File: config.mk
export PLATFORM = asap7
export DESIGN_NAME = stream_demux
export DESIGN_NICKNAME = d
export VERILOG_FILES = /design/src/rtl/stream_demux.sv
export SDC_FILE = /design/constraint.sdc
export NUM_CORES = 1
export LEC_CHECK = 0
export ABC_CLOCK_PERIOD_IN_PS = 180
export BUFFER_PORTS_ARGS = -buffer_cell BUFx2_ASAP7_75t_R
export CAP_MARGIN = 20
export CORE_MARGIN = 1
export CORE_UTILIZATION = 55
export CORNER = BC
export CTS_CLUSTER_DIAMETER = 15
export DETAILED_ROUTE_END_ITERATION = 12
export PLACE_DENSITY = 0.79
export SLEW_MARGIN = 20
export SYNTH_ARGS = -nofsm -noshare
export SYNTH_HDL_FRONTEND = slang
export SYNTH_SLANG_ARGS = --single-unit
File: constraint.sdc
# times in ps, capacitances in fF
create_clock -name sysclk -period 180 [get_ports sysclk]
set_input_delay 0 -clock sysclk [delete_from_list [all_inputs] [get_ports sysclk]]
set_output_delay 0 -clock sysclk [all_outputs]
set_load 2 [all_outputs]
File: src/rtl/stream_demux.sv
// Routes one input stream to two independent FWFT FIFO channels (a/b) chosen by sel.
// Optional per-channel pop counters and input stall counter: define STREAM_DEMUX_STATS_EN.

module stream_demux_fifo #(
    parameter int WIDTH = 8,
    parameter int DEPTH = 4
) (
    input  logic                         clk,
    input  logic                         rst,
    input  logic                         push,
    input  logic [WIDTH-1:0]             push_data,
    input  logic                         ready,
    output logic [WIDTH-1:0]             data,
    output logic                         valid,
    output logic                         full,
    output logic [$clog2(DEPTH+1)-1:0]   level
);
    localparam int PW = $clog2(DEPTH);
    localparam int LW = $clog2(DEPTH+1);

    logic [WIDTH-1:0] mem [DEPTH];
    logic [PW-1:0]    wr_ptr;
    logic [PW-1:0]    rd_ptr;
    logic [LW-1:0]    count;
    logic             wr_en;
    logic             rd_en;

    always_comb begin
        full  = (count == LW'(DEPTH));
        valid = (count != '0);
        wr_en = push & ~full;
        rd_en = valid & ready;
        data  = valid ? mem[rd_ptr] : '0;
        level = count;
    end

    // DEPTH is a power of two, so the pointers wrap by natural overflow.
    always_ff @(posedge clk or posedge rst) begin
        if (rst) begin
            wr_ptr <= '0;
            rd_ptr <= '0;
            count  <= '0;
            for (int unsigned i = 0; i < DEPTH; i++) begin
                mem[i] <= '0;
            end
        end else begin
            if (wr_en) begin
                mem[wr_ptr] <= push_data;
                wr_ptr      <= wr_ptr + 1'b1;
            end
            if (rd_en) begin
                rd_ptr <= rd_ptr + 1'b1;
            end
            case ({wr_en, rd_en})
                2'b10:   count <= count + LW'(1);
                2'b01:   count <= count - LW'(1);
                default: count <= count;
            endcase
        end
    end
endmodule

module stream_demux #(
    parameter int WIDTH = 8,
    parameter int DEPTH = 4
) (
    input  logic                         sysclk,
    input  logic                         rst,
    input  logic [WIDTH-1:0]             din,
    input  logic                         din_valid,
    output logic                         din_ready,
    input  logic                         sel,
    output logic [WIDTH-1:0]             a_data,
    output logic                         a_valid,
    input  logic                         a_ready,
    output logic [WIDTH-1:0]             b_data,
    output logic                         b_valid,
    input  logic                         b_ready,
    output logic [$clog2(DEPTH+1)-1:0]   a_level,
    output logic [$clog2(DEPTH+1)-1:0]   b_level
`ifdef STREAM_DEMUX_STATS_EN
    ,
    output logic [15:0]                  a_beats,
    output logic [15:0]                  b_beats,
    output logic [15:0]                  stall_cnt
`endif
);
    logic a_full;
    logic b_full;
    logic a_push;
    logic b_push;

    // Ready follows only the selected FIFO's fullness; a pop in the same cycle does not help.
    always_comb begin
        din_ready = sel ? ~b_full : ~a_full;
        a_push    = din_valid & din_ready & ~sel;
        b_push    = din_valid & din_ready & sel;
    end

    stream_demux_fifo #(
        .WIDTH (WIDTH),
        .DEPTH (DEPTH)
    ) u_fifo_a (
        .clk       (sysclk),
        .rst       (rst),
        .push      (a_push),
        .push_data (din),
        .ready     (a_ready),
        .data      (a_data),
        .valid     (a_valid),
        .full      (a_full),
        .level     (a_level)
    );

    stream_demux_fifo #(
        .WIDTH (WIDTH),
        .DEPTH (DEPTH)
    ) u_fifo_b (
        .clk       (sysclk),
        .rst       (rst),
        .push      (b_push),
        .push_data (din),
        .ready     (b_ready),
        .data      (b_data),
        .valid     (b_valid),
        .full      (b_full),
        .level     (b_level)
    );

`ifdef STREAM_DEMUX_STATS_EN
    always_ff @(posedge sysclk or posedge rst) begin
        if (rst) begin
            a_beats   <= '0;
            b_beats   <= '0;
            stall_cnt <= '0;
        end else begin
            if (a_valid && a_ready && a_beats != '1) begin
                a_beats <= a_beats + 16'd1;
            end
            if (b_valid && b_ready && b_beats != '1) begin
                b_beats <= b_beats + 16'd1;
            end
            if (din_valid && !din_ready && stall_cnt != '1) begin
                stall_cnt <= stall_cnt + 16'd1;
            end
        end
    end
`endif
endmodule

==> results.py, run 1 <==
metrics = {
    "run_status": {
        "status": "complete, but fails checks",
        "failed_checks": "setup timing",
    },
    "logic_synthesis": {
        "async_flop_share": 1.00,
        "synth_common_cells": "78 x DFFASRHQNx1, 62 x NAND2x1, 56 x INVx1",
        "synth_ff_type": "DFFASRHQNx1",
        "synth.top_cell.area_share": 0.457,
        "yosysSeqAreaShare": 0.457,
        "post-synth-top-count-cell": "DFFASRHQNx1",
        "avgSynthCellArea_sq_um": 0.140,
        "synth_area_sq_um": 64.8,
        "synth.area.top_cells": "DFFASRHQNx1 46%, NAND2x1 8.4%, OA21x2 7.9%",
        "ys_ff_latch": 78,
        "ys_warn_count": 1,
        "synth_area_leader_cell": "DFFASRHQNx1",
        "synth_cells": 461,
        "synth_cell_types": 27,
    },
    "placement": {
        "post-place-cells": 640,
        "hpwl_microns": 887,
        "place_congestion": 0.553,
        "portBuffers": 38,
        "placedInstanceArea_sq_um": 72.2,
    },
    "drt": {
        "dr_wl_m4_microns": 158,
        "wl_m3_microns": 678,
        "wl_per_cell_microns": 1.87,
        "vias": 4924,
        "drtAntennaViolNets": 0,
        "wl_microns": 1320,
        "first_iter_violations": 122,
        "drc": 0,
        "first_pass_iters": 4,
        "routedLengthm2_microns": 451,
        "detail_route.vias_per_cell": 6.97,
    },
    "die": {
        "die_area_sq_um": 165,
        "rows": 39,
        "core-area_sq_um": 114,
        "fp.dieW_microns": 12.9,
        "die_h_microns": 12.9,
        "ioPinCount": 39,
        "start_util": 0.569,
    },
    "hold_path": {
        "hp-class": "in2reg",
    },
    "clock_network": {
        "clk_path_buf_depth": 2,
        "path_clk_slew_ps": 18,
        "cts.sinks": 78,
        "cts_root_buf": "BUFx4",
        "cts_tree": "built",
        "insertion_delay_ps": 47,
        "htreeDepth": 3,
        "cts_buffers": 9,
    },
    "timing": {
        "fin_crit_sh": 1.08,
        "worstMarginPinSlew_ps": 76.4,
        "fin_ws_ps": -14.6,
        "setup_viol": 16,
        "slew_viol_final": 0,
        "hold_viol_final": 0,
        "fin_skew_ps": 2.88,
        "min_period_ps": 195,
        "slew_headroom": 0.761,
        "rsz0062_at_grt": "true",
        "clock.fmax_mhz": 5140,
    },
    "pwr": {
        "p_int_mw": 2.53,
        "p_per_area_nw_per_um2": 51200,
        "p_leak_nw": 39.2,
        "p_seq_frac": 0.349,
        "swShare": 0.369,
        "pwr-share-comb": 0.537,
        "p_switching_mw": 1.48,
        "clock_power_share": 0.114,
        "irDropWorstVdd_mv": 22.6,
    },
    "worst_setup_path": {
        "worstSetupPathType": "reg2out",
        "cp_max_fo": 32,
        "cp-start-kind": "flop",
        "cp_slowest_cell": "DFFASRHQNx1",
        "cpLargestDelayFamily": "flip-flops",
        "worst-path-buf-inv": 2,
        "endpoint_kind": "output port",
        "cp_cell_sequence": "BUFx10 -> NAND2x1 -> OA211x2 -> OA21x2 -> BUFx3",
        "required_ps": 180,
        "crit_arrival_ps": 195,
        "max_stage_delay_ps": 47,
    },
    "finish": {
        "antenna_cells": 0,
        "fin_cells": 706,
        "drive_gt1_frac": 0.377,
        "finalInstanceArea_sq_um": 78.4,
        "area.growth.synth_to_final_pct": 21.1,
        "finalNetCount": 637,
    },
    "global_routing": {
        "gr-total-overflow": 0,
        "grt_pass1_vias": 4446,
        "grt_max_degree": 34,
        "groute.usage.overall": 0.0979,
        "grt_pass1_wl_microns": 2110,
    },
    "flow_run": {
        "cap_violations": 0,
    },
}
## worst paths after layout
path	start	endpoint	slack (ps)	depth (start not counted)
setup / recovery	u_fifo_a.rd_ptr[0]$_DFFE_PP0P_	a_data[7]	-15	5
hold / removal	b_ready	u_fifo_b.rd_ptr[0]$_DFFE_PP0P_	2	5
setup reg to reg	u_fifo_b.level[0]$_DFFE_PP0P_	u_fifo_b.mem[29]$_DFFE_PP0P_	7	7
hold reg to reg	u_fifo_a.mem[19]$_DFFE_PP0P_	u_fifo_a.mem[19]$_DFFE_PP0P_	40	1
max in group asynchronous	rst	u_fifo_b.mem[31]$_DFFE_PP0P_	137	6
min in group asynchronous	rst	u_fifo_a.wr_ptr[1]$_DFFE_PP0P_	8	6
## registers in the layout, summed over array words and instances (netlist names)
name	cells
u_fifo_b.level	3
u_fifo_b.mem	32
u_fifo_a.level	3
u_fifo_a.wr_ptr	2
u_fifo_a.mem	32
u_fifo_b.rd_ptr	2
u_fifo_a.rd_ptr	2
u_fifo_b.wr_ptr	2
## what timing repair did
action | in CTS | in global routing
endpoints found under the setup margin | 16 | 17
hold buffers | 44 | 0
cloned | 0 | 2
hold endpoints to repair | 94 | 0
setup buffers | 4 | 0
pin swaps | 0 | 1
resized for setup | 20 | 1
## final cells by class
type                       count  area [sq um]
timing repair buffer         112          9.16
sequential                    78          29.6
clock inverter                 2         0.160
multi-input combinational    286          29.6
inverter                      58          2.61
tie                           78          3.41
clock buffer                  14          1.69
tap                           78          2.27
fill                         570          35.3
## through the flow
stage | power (mW) | setup WS, ps | hold slack [ps] | util | setup TNS (ps)
floorplan | 3.05 | 5.16 | 4.88 | - | 0
global placement | 3.37 | 15.7 | 18.5 | 0.635 | 0
detailed placement | 3.40 | 14.5 | 17.9 | 0.635 | 0
CTS | 3.99 | -10.9 | 1.15 | 0.687 | -109
global route | 4.14 | -19.0 | 1.68 | 0.690 | -232
finish | 4.01 | -14.6 | 2.27 | 0.690 | -154
## per-layer routing
metal  GRT usage  part of all wire
M4        0.0230              0.12
M6             0                 0
M5        0.0254             0.023
M7             0                 0
M3         0.206              0.51
M2         0.224              0.34
## cell families (layout without fill, tap and decap cells)
kind of cell    Yosys count  in the layout  share of synthesized area
compound gates          145            146                      0.245
simple gates            135            135                      0.194
buf+inv                  97            186                     0.0910
flops                    78             78                      0.457
xor+xnor                  5              5                     0.0124
other cells               1             78                   0.000675
## worst register-to-register path, stage by stage, from the launching register on
cell and delay [ps]:
DFFASRHQNx1 44, BUFx3 17, NAND2x1 17, OAI21x1 10
BUFx3 24, NAND2x1 19, OA21x2 17, BUFx2 13
## cells in the final DEF (no fill, tap or decap), drive strengths merged
| cell | netlist | layout |
|---|---|---|
| OR3 | 10 | 10 |
| BUF | 39 | 126 |
| OR2 | 1 | 1 |
| AO211 | 2 | 3 |
| NOR2 | 3 | 3 |
| INV | 58 | 60 |
| OR4 | 11 | 11 |
| OA21 | 50 | 50 |
| DFFASRHQN | 78 | 78 |
| XNOR2 | 5 | 5 |
| AND3 | 13 | 13 |
| AOI21 | 35 | 35 |
| AND4 | 27 | 27 |
| TIEHI | 1 | 78 |
| OA211 | 38 | 38 |
| AO21 | 18 | 18 |
| AND2 | 5 | 5 |
| OAI21 | 2 | 2 |
| NAND2 | 64 | 64 |
| OR5 | 1 | 1 |
## power by group through the flow
| stage | Combinational, mW | Clock, mW | Sequential [mW] |
|---|---|---|---|
| floorplan | 1.66 | 0 | 1.39 |
| global placement | 1.95 | 0 | 1.42 |
| detailed placement | 1.97 | 0 | 1.42 |
| CTS | 2.13 | 0.458 | 1.40 |
| global route | 2.25 | 0.478 | 1.42 |
| finish | 2.16 | 0.456 | 1.40 |
No activity file was read; power rests on OpenSTA's default activity.
==> run 2: changes to the inputs <==
--- a/config.mk
+++ b/config.mk
@@ -8,12 +8,12 @@
 export ABC_CLOCK_PERIOD_IN_PS = 180
 export BUFFER_PORTS_ARGS = -buffer_cell BUFx2_ASAP7_75t_R
 export CAP_MARGIN = 20
-export CORE_MARGIN = 1
-export CORE_UTILIZATION = 55
+export CORE_MARGIN = 0.75
+export CORE_UTILIZATION = 45
 export CORNER = BC
 export CTS_CLUSTER_DIAMETER = 15
 export DETAILED_ROUTE_END_ITERATION = 12
-export PLACE_DENSITY = 0.79
+export PLACE_DENSITY = 0.67
 export SLEW_MARGIN = 20
 export SYNTH_ARGS = -nofsm -noshare
 export SYNTH_HDL_FRONTEND = slang
==> run 2 against run 1 <==
Net effect:
- critical path type unchanged
- critical path depth is the same
- wire length grew 6.7%
- the flow still finishes with violations (setup timing)
- clock power shrank 4%
- largest power group unchanged
- die area grew 10%
- hold slack gained 0.86 ps
- global-route usage shrank 0.088 points
- design area grew 1.0%
- combinational power grew 3%
- via count grew 1.1%
- register-to-register slack is essentially flat
==> results.py, run 2 (synthesis results as in run 1) <==
metrics = {
    "global_routing": {
        "grt_pass1_vias": 4497,
        "gr-total-overflow": 0,
        "grt_pass1_wl_microns": 2230,
        "groute.usage.overall": 0.0970,
        "grt_max_degree": 36,
    },
    "drt": {
        "wl_microns": 1410,
        "drtAntennaViolNets": 0,
        "wl_per_cell_microns": 1.96,
        "first_iter_violations": 108,
        "wl_m3_microns": 720,
        "drc": 0,
        "first_pass_iters": 4,
        "vias": 4980,
        "dr_wl_m4_microns": 128,
        "detail_route.vias_per_cell": 6.92,
        "routedLengthm2_microns": 529,
    },
    "clock_network": {
        "cts_tree": "built",
        "path_clk_slew_ps": 18,
        "htreeDepth": 3,
        "cts_buffers": 9,
        "clk_path_buf_depth": 2,
        "cts.sinks": 78,
        "cts_root_buf": "BUFx4",
        "insertion_delay_ps": 47,
    },
    "worst_setup_path": {
        "required_ps": 180,
        "cp_max_fo": 16,
        "endpoint_kind": "output port",
        "crit_arrival_ps": 198,
        "worstSetupPathType": "reg2out",
        "cp-start-kind": "flop",
    },
    "hold_path": {
        "hp-class": "in2reg",
    },
    "finish": {
        "area.growth.synth_to_final_pct": 22.3,
        "reg_top3": "u_fifo_a.mem x32, u_fifo_b.mem x32",
        "drive_gt1_frac": 0.384,
        "finalInstanceArea_sq_um": 79.2,
        "antenna_cells": 0,
        "final_cell_mix": "78 x DFFASRHQNx1, 78 x TIEHIx1, 66 x BUFx2",
        "finalNetCount": 641,
    },
    "timing": {
        "slew_headroom": 0.776,
        "setup_tns_ps": -184,
        "worstMarginPinSlew_ps": 71.8,
        "clock.fmax_mhz": 5060,
        "timing.hold.ws_ps": 3.14,
        "fin_skew_ps": 2.97,
        "min_period_ps": 198,
        "setup_viol": 16,
        "rsz0062_at_grt": "true",
        "fin_crit_sh": 1.10,
        "slew_viol_final": 0,
        "hold_viol_final": 0,
        "fin_ws_ps": -17.7,
    },
    "die": {
        "core-area_sq_um": 142,
        "ioPinCount": 39,
        "die_h_microns": 13.5,
        "fp.dieW_microns": 13.5,
        "die_area_sq_um": 182,
        "rows": 44,
        "start_util": 0.455,
    },
    "pwr": {
        "irDropWorstVdd_mv": 11.5,
        "p_leak_nw": 40.2,
        "p_per_area_nw_per_um2": 51200,
        "power_mw": 4.06,
    },
    "flow_run": {
        "cap_violations": 0,
    },
    "placement": {
        "placedInstanceArea_sq_um": 72.5,
        "portBuffers": 38,
        "hpwl_microns": 947,
        "place_congestion": 0.560,
    },
    "run_status": {
        "status": "complete, but fails checks",
        "failed_checks": "setup timing",
    },
}
run 2: cell types whose count changed in the layout (fill, tap and decap cells not counted), moves of 2 or more:
| cell | delta |
|---|---|
| NAND2x1 | -2 |
| BUFx6f | +3 |
| NAND2x2 | +2 |
| BUFx3 | +5 |
run 2: worst max-delay path, cell delays in order, from the launching register on:
cell and delay [ps]:
DFFASRHQNx1 52, BUFx10 26, NAND2x1 8, OA211x2 26, OA21x2 18, BUFx3 14
run 2: final timing paths:
| check | startpoint | endpoint | slack (ps) | cells after the start |
|---|---|---|---|---|
| min in group asynchronous | rst | u_fifo_b.level[2]$_DFFE_PP0P_ | 7 | 6 |
| setup reg to reg | u_fifo_a.level[1]$_DFFE_PP0P_ | u_fifo_a.mem[27]$_DFFE_PP0P_ | 7 | 4 |
| setup / recovery | u_fifo_a.rd_ptr[0]$_DFFE_PP0P_ | a_data[3] | -18 | 5 |
| hold reg to reg | u_fifo_a.mem[18]$_DFFE_PP0P_ | u_fifo_a.mem[18]$_DFFE_PP0P_ | 40 | 1 |
| max in group asynchronous | rst | u_fifo_a.mem[8]$_DFFE_PP0P_ | 145 | 6 |
| hold / removal | a_ready | u_fifo_a.level[1]$_DFFE_PP0P_ | 3 | 5 |
run 2: layout make-up:
type	instances	area (sq um)
Tap cell	88	2.57
Multi-Input combinational cell	285	29.4
Sequential cell	78	29.6
Timing Repair Buffer	117	9.90
Clock buffer	16	1.74
Fill cell	740	63.2
Inverter	58	2.61
Tie cell	78	3.41
run 2: layer usage:
layer,track usage,vias up,share of wire
M6,0,0,0
M2,0.224,2792,0.38
M5,0.0228,0,0.021
M4,0.0284,39,0.091
M3,0.198,320,0.51
M1,-,1829,-
M7,0,-,0
run 2: repair_timing:
action	in CTS	in global routing
cloned	0	4
gates resized for setup	21	10
pin swaps	1	1
setup buffers	4	7
hold endpoints to repair	91	0
hold buffers	39	0
endpoints found under the setup margin	18	19
run 2: power by group:
group / leakage [nW] / internal, mW / switching [mW]
Clock: 1.32 / 0.222 / 0.215
Combinational: 29.3 / 1.19 / 1.04
Sequential: 9.52 / 1.15 / 0.247
run 2: per-stage QoR:
| step | std cells | utilization | setup WS, ps |
|---|---|---|---|
| 4_1_cts | 709 | 0.546 | -12.9 |
| 5_1_grt | 720 | 0.556 | -21.8 |
| 3_5_place_dp | 650 | 0.509 | 12.6 |
| 6_report | 720 | 0.556 | -17.7 |
| 3_3_place_gp | 650 | 0.509 | 15.5 |
| 2_1_floorplan | 538 | - | 5.16 |
